### src/rtl/menu_lcd_pkg.sv
// Shared constants and types for the menu/LCD controller: lcd_bus field layout,
// DDRAM row addresses, menu mode and frame streamer state encodings.
package menu_lcd_pkg;

   localparam int         LCD_RS_BIT = 9;
   localparam int         LCD_RW_BIT = 8;
   localparam logic [7:0] SET_DDRAM  = 8'h80;

   // HD44780-style DDRAM start address of each display row
   localparam logic [7:0] DDRAM_ROW_BASE [4] = '{8'h00, 8'h40, 8'h14, 8'h54};

   typedef enum logic {
      MODE_MENU,
      MODE_ACTIVE
   } mode_e;

   typedef enum logic [2:0] {
      ST_IDLE,
      ST_LOAD,
      ST_ADDR,
      ST_CHAR,
      ST_WAIT_ACK,
      ST_WAIT_DONE
   } strm_state_e;

   function automatic logic [9:0] lcd_word(input logic rs, input logic [7:0] data);
      logic [9:0] w;
      w             = '0;
      w[LCD_RS_BIT] = rs;
      w[LCD_RW_BIT] = 1'b0;
      w[7:0]        = data;
      return w;
   endfunction

endpackage

### src/rtl/menu_lcd_ctrl_if.sv
// Word handshake towards lcd_controller: one-cycle enable strobe, 10-bit word,
// busy returned by the display side.
interface menu_lcd_ctrl_if;

   logic       lcd_enable;
   logic [9:0] lcd_bus;
   logic       lcd_busy;

   modport master (
      output lcd_enable,
      output lcd_bus,
      input  lcd_busy
   );

   modport slave (
      input  lcd_enable,
      input  lcd_bus,
      output lcd_busy
   );

endinterface

### src/rtl/lcd_frame_streamer.sv
// Streams a ROWS x COLS character frame to the LCD as address/character words,
// redrawing on screen change, frame content change or refresh timeout.
module lcd_frame_streamer
   import menu_lcd_pkg::*;
#(
   parameter int ROWS           = 2,
   parameter int COLS           = 16,
   parameter int REFRESH_CYCLES = 0
) (
   input  logic                   clk,
   input  logic                   rst,
   input  logic [3:0]             screen_id,
   input  logic [ROWS*COLS*8-1:0] frame_data,
   output logic                   frame_busy,
   menu_lcd_ctrl_if.master        lcd
);

   localparam int FW = ROWS * COLS * 8;
   localparam int OW = $clog2(FW);
   localparam int CW = $clog2(COLS);
   localparam int TW = (REFRESH_CYCLES > 1) ? $clog2(REFRESH_CYCLES) : 1;
   localparam logic [TW-1:0] TIMER_RELOAD = (REFRESH_CYCLES > 1) ? TW'(REFRESH_CYCLES - 1) : '0;

   strm_state_e   state_q, state_d;
   logic [1:0]    row_q, row_d;
   logic [CW-1:0] col_q, col_d;
   logic          char_phase_q, char_phase_d;
   logic          pending_q, pending_d;
   logic [TW-1:0] timer_q, timer_d;
   logic [3:0]    sid_prev_q, sid_prev_d;
   logic [FW-1:0] shadow_q, shadow_d;
   logic          enable_q, enable_d;
   logic [9:0]    bus_q, bus_d;
   logic          frame_busy_q, frame_busy_d;

   logic          trig;
   logic          sid_change;
   logic          data_change;
   logic          timer_exp;
   int            pos;
   logic [OW-1:0] char_off;
   logic [7:0]    cur_char;

   always_comb begin
      pos      = int'(row_q) * COLS + int'(col_q);
      char_off = OW'((ROWS * COLS - 1 - pos) * 8);
      cur_char = shadow_q[char_off +: 8];

      sid_change  = (screen_id != sid_prev_q);
      // LOAD is overwriting the shadow this cycle, so a mismatch there is not new content
      data_change = (state_q != ST_LOAD) && (frame_data != shadow_q);
      timer_exp   = (REFRESH_CYCLES != 0) && (state_q == ST_IDLE) && (timer_q == '0);
      trig        = sid_change | data_change | timer_exp;

      state_d      = state_q;
      row_d        = row_q;
      col_d        = col_q;
      char_phase_d = char_phase_q;
      pending_d    = pending_q | trig;
      timer_d      = timer_q;
      sid_prev_d   = screen_id;
      shadow_d     = shadow_q;
      enable_d     = 1'b0;
      bus_d        = bus_q;

      case (state_q)
         ST_IDLE: begin
            if (timer_q != '0) timer_d = timer_q - 1'b1;
            if (pending_q | trig) begin
               state_d   = ST_LOAD;
               pending_d = 1'b0;
            end
         end
         ST_LOAD: begin
            shadow_d = frame_data;
            row_d    = '0;
            col_d    = '0;
            timer_d  = TIMER_RELOAD;
            state_d  = ST_ADDR;
         end
         ST_ADDR: begin
            if (!lcd.lcd_busy) begin
               enable_d     = 1'b1;
               bus_d        = lcd_word(1'b0, SET_DDRAM | DDRAM_ROW_BASE[row_q]);
               char_phase_d = 1'b0;
               state_d      = ST_WAIT_ACK;
            end
         end
         ST_CHAR: begin
            if (!lcd.lcd_busy) begin
               enable_d     = 1'b1;
               bus_d        = lcd_word(1'b1, cur_char);
               char_phase_d = 1'b1;
               state_d      = ST_WAIT_ACK;
            end
         end
         ST_WAIT_ACK: begin
            if (lcd.lcd_busy) state_d = ST_WAIT_DONE;
         end
         ST_WAIT_DONE: begin
            if (!lcd.lcd_busy) begin
               if (!char_phase_q) begin
                  col_d   = '0;
                  state_d = ST_CHAR;
               end else if (col_q == CW'(COLS - 1)) begin
                  if (row_q == 2'(ROWS - 1)) begin
                     state_d = ST_IDLE;
                  end else begin
                     row_d   = row_q + 1'b1;
                     state_d = ST_ADDR;
                  end
               end else begin
                  col_d   = col_q + 1'b1;
                  state_d = ST_CHAR;
               end
            end
         end
         default: state_d = ST_IDLE;
      endcase

      frame_busy_d = (state_d != ST_IDLE);
   end

   always_ff @(posedge clk) begin
      shadow_q <= shadow_d;
      if (rst) begin
         state_q      <= ST_IDLE;
         row_q        <= '0;
         col_q        <= '0;
         char_phase_q <= 1'b0;
         pending_q    <= 1'b1;
         timer_q      <= TIMER_RELOAD;
         sid_prev_q   <= '0;
         enable_q     <= 1'b0;
         bus_q        <= '0;
         frame_busy_q <= 1'b0;
      end else begin
         state_q      <= state_d;
         row_q        <= row_d;
         col_q        <= col_d;
         char_phase_q <= char_phase_d;
         pending_q    <= pending_d;
         timer_q      <= timer_d;
         sid_prev_q   <= sid_prev_d;
         enable_q     <= enable_d;
         bus_q        <= bus_d;
         frame_busy_q <= frame_busy_d;
      end
   end

   assign lcd.lcd_enable = enable_q;
   assign lcd.lcd_bus    = bus_q;
   assign frame_busy     = frame_busy_q;

endmodule

### src/rtl/menu_lcd_ctrl.sv
// Menu navigation (cursor, active item, lockable items) driven by three keys,
// feeding screen_id to the frame streamer that owns the LCD handshake.
module menu_lcd_ctrl
   import menu_lcd_pkg::*;
#(
   parameter int         N_ITEMS        = 4,
   parameter int         ROWS           = 2,
   parameter int         COLS           = 16,
   parameter logic [7:0] LOCK_MASK      = 8'b0000_0100,
   parameter int         REFRESH_CYCLES = 0
) (
   input  logic                   clk,
   input  logic                   rst,
   input  logic                   key_next,
   input  logic                   key_sel,
   input  logic                   key_back,
   input  logic                   item_done,
   input  logic [ROWS*COLS*8-1:0] frame_data,
   menu_lcd_ctrl_if.master        lcd,
   output logic [3:0]             screen_id,
   output logic [N_ITEMS-1:0]     item_active,
   output logic                   frame_busy
);

   localparam int K_NEXT = 0;
   localparam int K_SEL  = 1;
   localparam int K_BACK = 2;

   logic [2:0]         key_q, key_d;
   logic [2:0]         key_prev_q, key_prev_d;
   logic [2:0]         edge_q, edge_d;
   mode_e              mode_q, mode_d;
   logic [2:0]         cursor_q, cursor_d;
   logic [N_ITEMS-1:0] item_active_q, item_active_d;
   logic [3:0]         screen_id_q, screen_id_d;

   always_comb begin
      key_d      = {key_back, key_sel, key_next};
      key_prev_d = key_q;
      edge_d     = key_q & ~key_prev_q;

      mode_d        = mode_q;
      cursor_d      = cursor_q;
      item_active_d = item_active_q;
      screen_id_d   = screen_id_q;

      case (mode_q)
         MODE_MENU: begin
            // select takes priority over a simultaneous next
            if (edge_q[K_SEL]) begin
               mode_d        = MODE_ACTIVE;
               item_active_d = N_ITEMS'(1) << cursor_q;
               screen_id_d   = 4'(N_ITEMS) + {1'b0, cursor_q};
            end else if (edge_q[K_NEXT]) begin
               cursor_d    = (cursor_q == 3'(N_ITEMS - 1)) ? 3'd0 : cursor_q + 3'd1;
               screen_id_d = {1'b0, cursor_d};
            end
         end
         MODE_ACTIVE: begin
            if (item_done || (edge_q[K_BACK] && !LOCK_MASK[cursor_q])) begin
               mode_d        = MODE_MENU;
               item_active_d = '0;
               screen_id_d   = {1'b0, cursor_q};
            end
         end
         default: mode_d = MODE_MENU;
      endcase
   end

   always_ff @(posedge clk) begin
      if (rst) begin
         key_q         <= '0;
         key_prev_q    <= '0;
         edge_q        <= '0;
         mode_q        <= MODE_MENU;
         cursor_q      <= '0;
         item_active_q <= '0;
         screen_id_q   <= '0;
      end else begin
         key_q         <= key_d;
         key_prev_q    <= key_prev_d;
         edge_q        <= edge_d;
         mode_q        <= mode_d;
         cursor_q      <= cursor_d;
         item_active_q <= item_active_d;
         screen_id_q   <= screen_id_d;
      end
   end

   assign screen_id   = screen_id_q;
   assign item_active = item_active_q;

   lcd_frame_streamer #(
      .ROWS           (ROWS),
      .COLS           (COLS),
      .REFRESH_CYCLES (REFRESH_CYCLES)
   ) u_streamer (
      .clk        (clk),
      .rst        (rst),
      .screen_id  (screen_id_q),
      .frame_data (frame_data),
      .frame_busy (frame_busy),
      .lcd        (lcd)
   );

endmodule
### src/flat_wrapper.sv
// flat-port wrapper written by rule: the top's interface ports become plain ports
module menu_lcd_ctrl_flat import menu_lcd_pkg::*;
#(
   parameter int         N_ITEMS        = 4,
   parameter int         ROWS           = 2,
   parameter int         COLS           = 16,
   parameter logic [7:0] LOCK_MASK      = 8'b0000_0100,
   parameter int         REFRESH_CYCLES = 0
)
  (clk, rst, key_next, key_sel, key_back, item_done, frame_data, screen_id, item_active, frame_busy, lcd_lcd_enable, lcd_lcd_bus, lcd_lcd_busy);
  menu_lcd_ctrl_if lcd_i ();
  input  logic clk;
  input  logic rst;
  input  logic key_next;
  input  logic key_sel;
  input  logic key_back;
  input  logic item_done;
  input  logic [ROWS*COLS*8-1:0] frame_data;
  output logic [3:0] screen_id;
  output logic [N_ITEMS-1:0] item_active;
  output logic frame_busy;
  output wire logic [$bits(lcd_i.lcd_enable)-1:0] lcd_lcd_enable;
  output wire logic [$bits(lcd_i.lcd_bus)-1:0] lcd_lcd_bus;
  input wire logic [$bits(lcd_i.lcd_busy)-1:0] lcd_lcd_busy;
  assign lcd_lcd_enable = lcd_i.lcd_enable;
  assign lcd_lcd_bus = lcd_i.lcd_bus;
  assign lcd_i.lcd_busy = lcd_lcd_busy;
  menu_lcd_ctrl #(.N_ITEMS(N_ITEMS), .ROWS(ROWS), .COLS(COLS), .LOCK_MASK(LOCK_MASK), .REFRESH_CYCLES(REFRESH_CYCLES)) u_core (.clk(clk), .rst(rst), .key_next(key_next), .key_sel(key_sel), .key_back(key_back), .item_done(item_done), .frame_data(frame_data), .lcd(lcd_i), .screen_id(screen_id), .item_active(item_active), .frame_busy(frame_busy));
endmodule
### config.mk
export PLATFORM = asap7
export DESIGN_NAME = menu_lcd_ctrl_flat
export DESIGN_NICKNAME = d
export VERILOG_FILES = /design/src/rtl/menu_lcd_pkg.sv /design/src/rtl/menu_lcd_ctrl_if.sv /design/src/rtl/lcd_frame_streamer.sv /design/src/rtl/menu_lcd_ctrl.sv /design/src/flat_wrapper.sv
export SDC_FILE = /design/constraint.sdc
export NUM_CORES = 1
export LEC_CHECK = 0
export BUFFER_PORTS_ARGS = -buffer_cell BUFx2_ASAP7_75t_R
export CAP_MARGIN = 20
export CELL_PAD_IN_SITES_DETAIL_PLACEMENT = 1
export CELL_PAD_IN_SITES_GLOBAL_PLACEMENT = 1
export CORE_AREA = 1.2 1.2 27.5 22.5
export CORNER = WC
export CTS_CLUSTER_DIAMETER = 5
export CTS_CLUSTER_SIZE = 28
export DETAILED_ROUTE_END_ITERATION = 10
export DIE_AREA = 0 0 28.7 23.7
export GPL_ROUTABILITY_DRIVEN = 0
export PLACE_DENSITY_LB_ADDON = 0.1
export RECOVER_POWER = 50
export SYNTH_ARGS = -nofsm -noshare
export SYNTH_HDL_FRONTEND = slang
export SYNTH_SLANG_ARGS = --single-unit
### constraint.sdc
# times in ps, capacitances in fF
create_clock -name clk -period 560 [get_ports clk]
set_clock_uncertainty 20 [all_clocks]
set_input_delay 112 -clock clk [delete_from_list [all_inputs] [get_ports clk]]
set_output_delay 112 -clock clk [all_outputs]
set_load 2 [all_outputs]
### asap7_excerpts/config.mk
# From asap7/config.mk (excerpt)
# A value set with ?= is a default, which the design's own settings replace.
export DONT_USE_CELLS          = *x1p*_ASAP7* *xp*_ASAP7*
export DONT_USE_CELLS          += SDF* ICG*
export IO_PLACER_H             ?= M4
export IO_PLACER_V             ?= M5
export PLACE_DENSITY ?= 0.60
export MIN_ROUTING_LAYER       ?= M2
export MIN_CLK_ROUTING_LAYER   ?= M4
export MAX_ROUTING_LAYER       ?= M7
### asap7_excerpts/tech.lef
# From asap7/lef/asap7_tech_1x_201209.lef (excerpt)
LAYER M1
  TYPE ROUTING ;
  DIRECTION VERTICAL ;
  PITCH 0.036 ;
  WIDTH 0.018 ;
END M1
LAYER M2
  TYPE ROUTING ;
  DIRECTION HORIZONTAL ;
  WIDTH 0.018 ;
  PITCH 0.045 0.036 ;
END M2
LAYER M3
  TYPE ROUTING ;
  DIRECTION VERTICAL ;
  PITCH 0.036 ;
  WIDTH 0.018 ;
END M3
LAYER M4
  TYPE ROUTING ;
  DIRECTION HORIZONTAL ;
  PITCH 0.048 ;
  WIDTH 0.024 ;
END M4
LAYER M5
  TYPE ROUTING ;
  DIRECTION VERTICAL ;
  PITCH 0.048 ;
  WIDTH 0.024 ;
END M5
LAYER M6
  TYPE ROUTING ;
  DIRECTION HORIZONTAL ;
  PITCH 0.064 ;
  WIDTH 0.032 ;
END M6
LAYER M7
  TYPE ROUTING ;
  DIRECTION VERTICAL ;
  PITCH 0.064 ;
  WIDTH 0.032 ;
  TYPE ROUTING ;
  DIRECTION VERTICAL ;
END M7
# From asap7/lef/asap7sc7p5t_28_R_1x_220121a.lef (excerpt)
SITE asap7sc7p5t
  CLASS CORE ;
  SIZE 0.054 BY 0.270 ;
END asap7sc7p5t
### asap7_excerpts/setRC.tcl
# From asap7/setRC.tcl (excerpt)
# kohm/um and fF/um, for estimates until the routed wires are extracted.
set_layer_rc -layer M2 -resistance 4.62311E-02 -capacitance 1.84542E-01
set_layer_rc -layer M3 -resistance 3.63251E-02 -capacitance 1.53955E-01
set_layer_rc -layer M4 -resistance 2.03083E-02 -capacitance 1.89434E-01
set_layer_rc -layer M5 -resistance 1.93005E-02 -capacitance 1.71593E-01
set_layer_rc -layer M6 -resistance 1.18619E-02 -capacitance 1.76146E-01
set_layer_rc -layer M7 -resistance 1.25311E-02 -capacitance 1.47030E-01
set_wire_rc -signal -resistance 3.23151E-02 -capacitance 1.73323E-01
set_wire_rc -clock -resistance 5.13971E-02 -capacitance 1.44549E-01
### asap7_excerpts/cells.lib
/* An excerpt, not the whole library; the values are those that the flow read. It holds, for a
   selection of cell families, the type with the most total area after synthesis of run 1. Some
   cells of the worst setup path after synthesis of run 1 are included. Some of that path's arcs
   have their delay table, with only the index points near the path's slews and loads. Of an arc's
   conditions, only those that set its delay on the path are kept. The other tables are samples, cut
   to their first index points. All files have the units and conditions of the first. Everything
   else is left out. */
/* asap7/lib/NLDM/asap7sc7p5t_AO_RVT_SS_nldm_211120.lib.gz */
library (asap7sc7p5t_AO_RVT_SS_nldm_211120) {
  delay_model : table_lookup;
  capacitive_load_unit (1,ff);
  leakage_power_unit : "1pW";
  time_unit : "1ps";
  voltage_unit : "1V";
  input_threshold_pct_fall : 50;
  input_threshold_pct_rise : 50;
  nom_temperature : 100;
  nom_voltage : 0.63;
  output_threshold_pct_fall : 50;
  output_threshold_pct_rise : 50;
  slew_lower_threshold_pct_fall : 10;
  slew_lower_threshold_pct_rise : 10;
  slew_upper_threshold_pct_fall : 90;
  slew_upper_threshold_pct_rise : 90;
  operating_conditions (PVT_0P63V_100C) {
    process : 1;
    temperature : 100;
    voltage : 0.63;
  }
  lu_table_template (delay_template_7x7_x1) {
    variable_1 : input_net_transition;
    variable_2 : total_output_net_capacitance;
  }
  power_lut_template (power_template_7x7_x1) {
    variable_1 : input_transition_time;
    variable_2 : total_output_net_capacitance;
  }
  cell (AO21x1_ASAP7_75t_R) {
    area : 0.08748;
    leakage_power () {
      value : 1595.57;
    }
    pin (Y) {
      direction : output;
      function : "(A1 * A2) + (B)";
      max_capacitance : 46.08;
      internal_power () {
        related_pin : "B";
        when : "(!A1 * !A2)";
        rise_power (power_template_7x7_x1) {
          index_1 ("5, 10");
          index_2 ("0.72, 1.44, 2.88");
          values ( \
            "0.0825674, 0.085276, 0.087346", \
            "0.0801757, 0.0829891, 0.0852547" \
          );
        }
      }
    }
    pin (A1) {
      direction : input;
      capacitance : 0.514506;
    }
    pin (A2) {
      direction : input;
      capacitance : 0.528252;
    }
    pin (B) {
      direction : input;
      capacitance : 0.529141;
    }
  }
  cell (AO21x2_ASAP7_75t_R) {
    area : 0.10206;
    pin (Y) {
      direction : output;
      function : "(A1 * A2) + (B)";
      max_capacitance : 92.16;
      timing () {
        related_pin : "A1";
        timing_sense : positive_unate;
        timing_type : combinational;
        cell_fall (delay_template_7x7_x1) {
          index_1 ("10, 20, 40, 80");
          index_2 ("1.44, 2.88, 5.76");
          values ( \
            "38.3347, 43.5485, 52.314", \
            "40.9949, 46.3296, 55.0408", \
            "47.3622, 52.8475, 61.3008", \
            "58.1453, 63.6207, 72.4629" \
          );
        }
      }
    }
    pin (A1) {
      direction : input;
      capacitance : 0.514953;
    }
    pin (A2) {
      direction : input;
      capacitance : 0.529686;
    }
    pin (B) {
      direction : input;
      capacitance : 0.530288;
    }
  }
}
/* asap7/lib/NLDM/asap7sc7p5t_SEQ_RVT_SS_nldm_220123.lib */
library (asap7sc7p5t_SEQ_RVT_SS_nldm_220123) {
  power_lut_template (passive_power_template_7x1) {
    variable_1 : input_transition_time;
  }
  cell (DFFHQNx1_ASAP7_75t_R) {
    area : 0.2916;
    leakage_power () {
      value : 3148.24;
    }
    pin (QN) {
      direction : output;
      function : "IQN";
      max_capacitance : 46.08;
    }
    pin (CLK) {
      direction : input;
      capacitance : 0.446638;
      internal_power () {
        when : "(!D * !QN)";
        fall_power (passive_power_template_7x1) {
          index_1 ("5, 10, 20");
          values ( \
            "0.451302, 0.449199, 0.445102" \
          );
        }
      }
    }
    pin (D) {
      direction : input;
      capacitance : 0.524726;
    }
    ff (IQN,IQNN) {
      clocked_on : "CLK";
      next_state : "!D";
    }
  }
}
/* asap7/lib/NLDM/asap7sc7p5t_SIMPLE_RVT_SS_nldm_211120.lib.gz */
library (asap7sc7p5t_SIMPLE_RVT_SS_nldm_211120) {
  lu_table_template (delay_template_7x7_x1) {
    variable_1 : input_net_transition;
    variable_2 : total_output_net_capacitance;
  }
  cell (OR4x1_ASAP7_75t_R) {
    area : 0.10206;
    pin (Y) {
      direction : output;
      function : "(A) + (B) + (C) + (D)";
      max_capacitance : 46.08;
      timing () {
        related_pin : "D";
        timing_sense : positive_unate;
        timing_type : combinational;
        cell_fall (delay_template_7x7_x1) {
          index_1 ("5, 10, 20, 40");
          index_2 ("0.72, 1.44");
          values ( \
            "56.8821, 63.1783", \
            "57.9101, 64.2198", \
            "59.705, 66.0229", \
            "62.8918, 69.2171" \
          );
        }
      }
    }
    pin (A) {
      direction : input;
      capacitance : 0.553988;
    }
    pin (B) {
      direction : input;
      capacitance : 0.50988;
    }
    pin (C) {
      direction : input;
      capacitance : 0.505853;
    }
    pin (D) {
      direction : input;
      capacitance : 0.524946;
    }
  }
  cell (OR5x1_ASAP7_75t_R) {
    area : 0.11664;
    pin (Y) {
      direction : output;
      function : "(A) + (B) + (C) + (D) + (E)";
      max_capacitance : 46.08;
      timing () {
        related_pin : "A";
        timing_sense : positive_unate;
        timing_type : combinational;
        cell_fall (delay_template_7x7_x1) {
          index_1 ("5, 10, 20");
          index_2 ("0.72, 1.44");
          values ( \
            "58.7208, 65.8109", \
            "59.2486, 66.3251", \
            "60.8099, 67.8923" \
          );
        }
      }
    }
    pin (A) {
      direction : input;
      capacitance : 0.483058;
    }
    pin (B) {
      direction : input;
      capacitance : 0.434739;
    }
    pin (C) {
      direction : input;
      capacitance : 0.433194;
    }
    pin (D) {
      direction : input;
      capacitance : 0.434474;
    }
    pin (E) {
      direction : input;
      capacitance : 0.47167;
    }
  }
  cell (XNOR2x1_ASAP7_75t_R) {
    area : 0.17496;
    leakage_power () {
      value : 3323.63;
    }
    pin (Y) {
      direction : output;
      function : "(A * B) + (!A * !B)";
      max_capacitance : 46.08;
      timing () {
        related_pin : "B";
        timing_sense : positive_unate;
        timing_type : combinational;
        when : "A";
        cell_fall (delay_template_7x7_x1) {
          index_1 ("5, 10");
          index_2 ("0.72, 1.44");
          values ( \
            "25.6039, 29.362", \
            "27.3878, 31.1442" \
          );
        }
      }
    }
    pin (A) {
      direction : input;
      capacitance : 1.3931;
    }
    pin (B) {
      direction : input;
      capacitance : 1.40192;
    }
  }
}
======== The excerpt's cells in the synthesized netlist of run 1 ========
cells by type
  library cell                   number  area (µm²)
  DFFHQNx1                       303     88.355
  AO21x1                         350     30.618
  XNOR2x1                        128     22.395
  OR4x1                          49      5.001
  OR5x1                          34      3.966
  AO21x2                         1       0.102
  types not in the excerpt (28)  1,044   100.923
  total                          1,909   251.359

======== Slew, load and delay along the worst setup path after synthesis of run 1 ========
No wires, ideal clock.
start of the path
  path type ............................... input-to-reg
  arrival at the input port ............... 112.0 ps
arc by arc
  library cell  pins     edge in and out  input transition (ps)  fanout  load capacitance (fF)  arc delay (ps)  output arrival (ps)
  XNOR2x1       B to Y   fall to fall     0.0                    1       0.52                   22.8            134.8
  OR4x1         D to Y   fall to fall     19.3                   1       0.48                   57.5            192.3
  OR5x1         A to Y   fall to fall     19.9                   1       0.52                   58.9            251.2
  OR4x1         D to Y   fall to fall     24.0                   1       0.52                   58.6            309.8
  OR4x1         D to Y   fall to fall     20.3                   1       0.51                   57.9            367.7
  OR3x1         C to Y   fall to fall     20.2                   3       1.83                   54.3            422.0
  AO21x2        A1 to Y  fall to fall     29.9                   1       0.52                   40.7            462.7
at the end point
  arrival ................................. 462.7 ps
  data required time ...................... 530.7 ps
  setup slack ............................. 68.0 ps

==> impl_results.md, run 1 <==
* Status: complete, but fails checks
* Failing checks: max-slew violations, negative setup slack
* Share of layout cells above drive strength 1 at 44.7%
* Pre-Repair DR Iteration Count at 4
* Ys Warns at 1
* Most frequent cells in the layout: 552 x BUFx2, 350 x AO21x1, 300 x DFFHQNx1, 207 x NOR2x1, 165 x AND2x2
* LEAKAGE at between 3000 and 4000 nW
* CTS tree: done
* CP Launch Type: flip-flop
* Max-slew violation count at 69
* Power Density at about 11,000 nW/um^2
* R2R Path End: u_core.u_streamer.pending_q$_SDFF_PP1_
* Global-route usage over all layers at between 10% and 20%
* WL/cell at 3.12 um
* Placed Instance Area at around 280 um^2
* Slew headroom at -6.80%
* RR Startpoint: u_core.u_streamer.shadow_q[158]$_DFFE_PP_
* Non-Filler Instances at between 2,000 and 3,000
* Clk sink count at between 300 and 400
* Port bufs at between 200 and 300
* Root Buffer: BUFx8
* Fin util at between 50 and 60%
* Post-route clock period utilization at 101%
* Die H at roughly 24 um
* Crit. End Element: flip-flop
* Placed cell count at around 2,400
* Post-route ant nets at 0
* Hold path cells at 3
* Worst EP required at around 660 ps
* Endpoint, Worst Hold: u_core.u_streamer.state_q[2]$_SDFF_PP0_
* Min-Delay Startpoint: lcd_lcd_busy
* Post-Syn Area at approximately 250 um^2
* Final worst slack at -7.45 ps
* Ant. Diodes at 0
* Final Instance Area at a little over 300 um^2
* Most common cell after layout, fill and taps aside: BUFx2
* Worst-Skew Late Latency at around 140 ps
* Min Tclk post-route at between 500 and 600 ps
* Clock tree buffer depth at 3
* Unrepaired setup endpoints after global routing: true
* Die extent in x at 28.7 um
* # nets final at about 2,700
* Via density per instance at approximately 7.5
* CTS H-tree lvls at 2
* Seq/Total Area, Yosys at 35.2%
* Final Hold Viols at 0
* Crit path kind: flip-flop to flip-flop
* Initial Util at 45.5%
* Yosys reg bits at slightly above 300
* Via count at 19,885
* Synth area leader: DFFHQNx1
* HP Class: input pin to flip-flop
* Iter 0 DRT Violations at around 480
* Top cells by area, synth: DFFHQNx1 35%, AO21x1 12%, XNOR2x1 8.9%
* Largest net degree at the start of global routing at just under 70
* Mapped Avg Cell Area at around 0.13 um^2
* FF-to-FF path depth at 7
* Syn Nets at between 2,000 and 2,500
* Full die area at just under 700 um^2
* Slew @ Worst Pin at about 340 ps
* Max-cap violation count at 0
* Critical Path AT at around 670 ps
* Synth top area share at between 30% and 40%
* Area Growth Syn to Fin at 23.8%
* Reg clk slew, reported paths at ~17 ps
* GRT Residual Overflow at 0
* Reg-to-reg slack, setup at -7 ps
* Io pins at ~280
* First-pass GRT wire length at between 10 and 15 mm
* Rows at between 70 and 80
* Crit-path max FO at 3
* Core footprint at approximately 550 um^2
* Setup violators final at 6
* Final WL at 8.25 mm
* Vias in the first global route at 18,330
* Post-DP HPWL at ~6.3 mm
* DRC at 0
* Cell count after synthesis at approximately 1,900
* Count of different cell masters after synthesis at 34
* Fmax at between 1500 and 2000 MHz
* CTS Buf Count at 46
* VDD IR-drop max at ~3.7 mV
per-stage QoR:
| stage | power [W] | worst slack [ps] | hold WS, ps | setup TNS (ps) |
|---|---|---|---|---|
| after floorplan | 0.00215 | 68.0 | 53.8 | 0 |
| after global placement | 0.00240 | -42.4 | 54.6 | -168 |
| after detailed placement | 0.00241 | -44.2 | 55.2 | -200 |
| after CTS | 0.00327 | 0.0538 | 2.59 | 0 |
| after global routing | 0.00337 | -9.51 | 1.87 | -129 |
| final | 0.00328 | -7.45 | 10.6 | -22.4 |
worst max-delay path: stages, from the launching register on:
cell      delay [ps]
DFFHQNx1          88
XNOR2x1           42
OR4x1             77
OR5x1             93
OR4x1             67
OR4x1             56
OR3x1             63
AO21x2            44
layout make-up:
class / count / area, um^2
Fill cell: 3940 / 241
Tap cell: 196 / 5.72
Inverter: 111 / 4.96
Clock inverter: 13 / 1.18
Tie cell: 1 / 0.0437
Timing Repair Buffer: 579 / 43.6
Sequential cell: 303 / 88.4
Clock buffer: 71 / 19.4
Multi-Input combinational cell: 1367 / 148
routing by layer:
layer	share of wire [%]	vias to the layer above	routed length [um]	global-route usage (%)
M1	-	7230	-	-
M2	38	11070	3170	33.6
M3	46	1332	3780	27.7
M4	12	251	965	4.48
M5	4.1	2	334	3.63
M6	0	0	0	0
M7	0	-	0	0
kinds of logic after synthesis:
kind of cell	after synthesis	synth area share, %
DFF	303	35.2
other	1	0.0174
and+or+nand+nor	590	21.2
AOI/OAI and AO/OA	514	20.1
buffers and inverters	238	5.98
xor gates and xnor gates	263	17.5
state kept, by name (all words and copies together) (netlist names), named ones only:
| signal | count |
|---|---|
| u_core.u_streamer.pending_q | 1 |
| u_core.u_streamer.lcd.lcd_bus | 9 |
| u_core.u_streamer.state_q | 3 |
| u_core.edge_q | 3 |
| u_core.u_streamer.row_q | 2 |
| u_core.u_streamer.sid_prev_q | 4 |
| u_core.u_streamer.col_q | 4 |
| u_core.u_streamer.frame_busy | 1 |
| u_core.u_streamer.lcd.lcd_enable | 1 |
| u_core.key_prev_d | 3 |
| u_core.mode_q | 1 |
| u_core.key_prev_q | 3 |
| u_core.cursor_q | 3 |
| u_core.u_streamer.shadow_q | 256 |
| u_core.screen_id | 4 |
| u_core.item_active | 4 |
synthesized netlist by cell type:
| library cell | n |
|---|---|
| AO211x2 | 1 |
| AOI22x1 | 1 |
| TIELOx1 | 1 |
| OR2x2 | 12 |
| AO32x1 | 3 |
| XNOR2x2 | 131 |
| AOI21x1 | 14 |
| AO21x1 | 350 |
| XNOR2x1 | 128 |
| AND4x1 | 4 |
| AND3x1 | 12 |
| BUFx6f | 8 |
| OA33x2 | 2 |
| AND5x1 | 1 |
| OR4x1 | 49 |
| AND2x2 | 165 |
| AO221x1 | 9 |
| NAND2x1 | 77 |
| BUFx2 | 114 |
| NOR2x1 | 207 |
| OR5x1 | 34 |
| AO21x2 | 1 |
| BUFx12f | 1 |
| DFFHQNx1 | 303 |
| OAI21x1 | 7 |
| OA21x2 | 27 |
| INVx1 | 109 |
| AOI211x1 | 6 |
| OA211x2 | 82 |
| OR3x1 | 29 |
| XOR2x2 | 4 |
| OAI22x1 | 11 |
| BUFx3 | 4 |
| INVx4 | 2 |
timing repair:
item                                   4_1_cts  5_1_grt
setup buffers                                8        4
endpoints found under the hold margin      191        0
pin swaps                                    0        8
hold buffers                               191        0
cloned                                       0        0
setup endpoints to repair                   12       12
resized for setup                            0        3
how the worst max path moves through the flow:
stage / slack (ps) / from / to / cells after the start
6_report: -7 / u_core.u_streamer.shadow_q[158]$_DFFE_PP_ / u_core.u_streamer.pending_q$_SDFF_PP1_ / 7
5_1_grt: -10 / u_core.u_streamer.shadow_q[158]$_DFFE_PP_ / u_core.u_streamer.pending_q$_SDFF_PP1_ / 7
4_1_cts: 0.05 / u_core.u_streamer.shadow_q[91]$_DFFE_PP_ / u_core.u_streamer.pending_q$_SDFF_PP1_ / 7
3_5_place_dp: -44 / frame_data[91] / u_core.u_streamer.pending_q$_SDFF_PP1_ / 8
3_3_place_gp: -42 / frame_data[158] / u_core.u_streamer.pending_q$_SDFF_PP1_ / 8
2_1_floorplan: 68 / frame_data[232] / u_core.u_streamer.pending_q$_SDFF_PP1_ / 7
where the power goes:
| group | leakage (nW) | total [W] | switching, W | internal [W] |
|---|---|---|---|---|
| clock network | 437 | 0.000843 | 0.000264 | 0.000579 |
| registers | 896 | 0.00115 | 0.000229 | 0.000917 |
| logic | 2480 | 0.00129 | 0.000564 | 0.000724 |
| total | 3810 | 0.00328 | 0.00106 | 0.00222 |
No activity file was read; power rests on OpenSTA's default activity.
==> run 2, diff against run 1 <==
Settings changed: ABC_AREA set to 1, CORE_AREA 1.2 1.2 27.5 22.5 to 1.2 1.2 27.7 22.6, DIE_AREA 0 0 28.7 23.7 to 0 0 28.9 23.8, SLEW_MARGIN set to 20.
==> run 2 against run 1 <==
  * The flow now finishes without violations
  * Largest cell class unchanged
  * Sequential power hardly changed
  * Critical path type unchanged
  * Cell count is 4.7% higher
  * Synthesized cell count is 5.7% higher
  * Critical path depth is 1 lower
  * Total power is 0.16% higher
  * Clock power is 5.5% higher
==> impl_results.md, run 2 <==
* Share of layout cells above drive strength 1 at 38.2%
* Area Growth Syn to Fin at 24.5%
* Crit. End Element: flip-flop
* Setup TNS at 0 ps
* Post-route clock period utilization at around 95%
* CTS tree: done
* Slowest cell on the critical path: DFFHQNx1
* Min Tclk post-route at between 500 and 600 ps
* Max reg flops at roughly 260
* Crit path buf inv count at 3
* Port bufs at 281
* Worst EP required at around 660 ps
* WL/cell at between 2 and 2.5 um
* # nets final at between 2,000 and 3,000
* Most flop-heavy register: u_core.u_streamer.shadow_q
* Crit-path cells: INVx1 -> AND3x2 -> BUFx2 -> BUFx3 -> NOR2x1 -> AO21x1
* Compound-Gate Fraction of Synth Area at ~23%
* Async SR Flop Fraction at 0%
* Pre-Repair DR Iteration Count at 4
* Die extent in x at roughly 29 um
* Slew headroom at 33.8%
* Iter 0 DRT Violations at 378
* First-pass GRT wire length at between 10 and 15 mm
* Full die area at 688 um^2
* Reg clk slew, reported paths at between 15 and 20 ps
* GRT Residual Overflow at 0
* Mapped Avg Cell Area at 0.127 um^2
* Ant. Diodes at 0
* Largest net degree at the start of global routing at 73
* Rows at slightly below 80
* Final WL at approximately 6.9 mm
* Reg-to-reg slack, setup at 26 ps
* Worst path depth at 6
* Global-route usage over all layers at a little under an eighth
* Clock tree buffer depth at 3
* Unrepaired setup endpoints after global routing: false
* Post-synth top cells: 585 x AO21x1, 361 x NOR2x1, 303 x DFFHQNx1
* Die H at 23.8 um
* Via count at just under 20,000
* Most common cell after layout, fill and taps aside: AO21x1
* Root Buffer: BUFx8
* Fmax at 1870 MHz
* Worst-Skew Late Latency at approximately 140 ps
* Seq/Total Area, Yosys at around 35%
* Main combinational cell family by area after synthesis: compound AO/OA/AOI/OAI gates
* Slew @ Worst Pin at approximately 210 ps
* Post-DP HPWL at 5.02 mm
* Post-CTS Setup Inserts at 0
* Post-Syn Area at 256 um^2
* Syn Nets at ~2,300
* Synth area leader: DFFHQNx1
* Critical Path AT at around 630 ps
* Synth top area share at 34.6%
* DRC at 0
* Final Hold Viols at 0
* Crit path kind: flip-flop to flip-flop
* CP Launch Type: flip-flop
* HP Class: input pin to flip-flop
* Via density per instance at roughly 7
* Top FF cell, synth: DFFHQNx1
* CTS H-tree lvls at 2
* Initial Util at between 40% and 50%
* Yosys reg bits at a little over 300
* CTS Buf Count at 47
* Min Hold Slack at 12.1 ps
* Max-slew violation count at 0
* LEAKAGE at roughly 3800 nW
* Hold path cells at 3
* Cell count after synthesis at around 2,000
* FF-to-FF path depth at 6
* Top cells by area, synth: DFFHQNx1 35%, AO21x1 20%, XOR2x2 16%
* Count of different cell masters after synthesis at 28
* Io pins at between 200 and 300
* Power Density at 10,300 nW/um^2
* Clk sink count at a little over 300
* Xor and xnor area share after synthesis at between 10% and 20%
* Adder-Cell Fraction of Synth Area at 0%
* Largest delay share family, worst path: buffers and inverters
* Most frequent cell after synthesis: AO21x1
* Most frequent cells in the layout: 585 x AO21x1, 557 x BUFx2, 361 x NOR2x1, 300 x DFFHQNx1, 258 x XOR2x2
* VDD IR-drop max at ~5.2 mV
* Core footprint at around 560 um^2
* Post-route ant nets at 0
* Max-cap violation count at 0
* Crit-path max FO at 28
* Simple-Gate Fraction of Synth Area at 21.5%
* Ys Warns at 1
* Vias in the first global route at 18,903
* Setup violators final at 0
* Status: finished clean
* Max stage delay on crit path at 105 ps
run 2: logic make-up after synthesis:
group,after synthesis
simple gates,628
other cells,1
compound gates,649
xor+xnor,258
flops,303
buf+inv,179
run 2: cell type report:
cell class	instances	area, um^2
Fill cell	4036	238
Multi-Input combinational cell	1535	155
Sequential cell	303	88.4
Timing Repair Buffer	582	43.9
Clock buffer	67	20.0
Tap cell	196	5.72
Inverter	61	2.78
Clock inverter	20	2.49
Tie cell	1	0.0437
run 2: stage by stage:
step | std cells | power [W] | area (um^2) | worst slack [ps] | util (%)
after global routing | 2765 | 0.00339 | 318 | 12.3 | 57.2
final | 2765 | 0.00328 | 318 | 26.5 | 57.2
after CTS | 2765 | 0.00329 | 319 | 37.7 | 57.3
after detailed placement | 2424 | 0.00238 | 278 | 43.7 | 49.9
after global placement | 2424 | 0.00236 | 278 | 49.8 | 49.9
after floorplan | 2018 | 0.00222 | 256 | 117 | -
run 2: tightest hold or removal path: stages:
cell    delay [ps]
BUFx2           23
BUFx2           26
AND2x2          28
run 2: final timing paths:
path / startpoint / endpoint
worst min-delay path: key_back / u_core.key_prev_d[2]$_SDFF_PP0_
worst max-delay path: u_core.u_streamer.state_q[0]$_SDFF_PP0_ / u_core.u_streamer.shadow_q[162]$_DFFE_PP_
worst min register to register: u_core.key_prev_d[1]$_SDFF_PP0_ / u_core.key_prev_q[1]$_SDFF_PP0_
worst max register to register: u_core.u_streamer.state_q[0]$_SDFF_PP0_ / u_core.u_streamer.shadow_q[162]$_DFFE_PP_
run 2: power by group:
| group | total [W] | internal [W] | switching [W] |
|---|---|---|---|
| Sequential | 0.00117 | 0.000915 | 0.000250 |
| Combinational | 0.00123 | 0.000717 | 0.000509 |
| Clock | 0.000889 | 0.000610 | 0.000279 |
run 2: repair_timing:
| item | in CTS | in global routing |
|---|---|---|
| resized for setup | 0 | 0 |
| hold endpoints to repair | 254 | 0 |
| hold buffers | 254 | 0 |
run 2: layer usage:
metal  track usage [%]  routed length [um]  vias up
M1                   -                   -     7656
M2                27.6                2780    10527
M3                23.7                3230      897
M4                3.23                 565      262
M5                3.43                 334        0
M6                   0                   0        0
M7                   0                   0        -
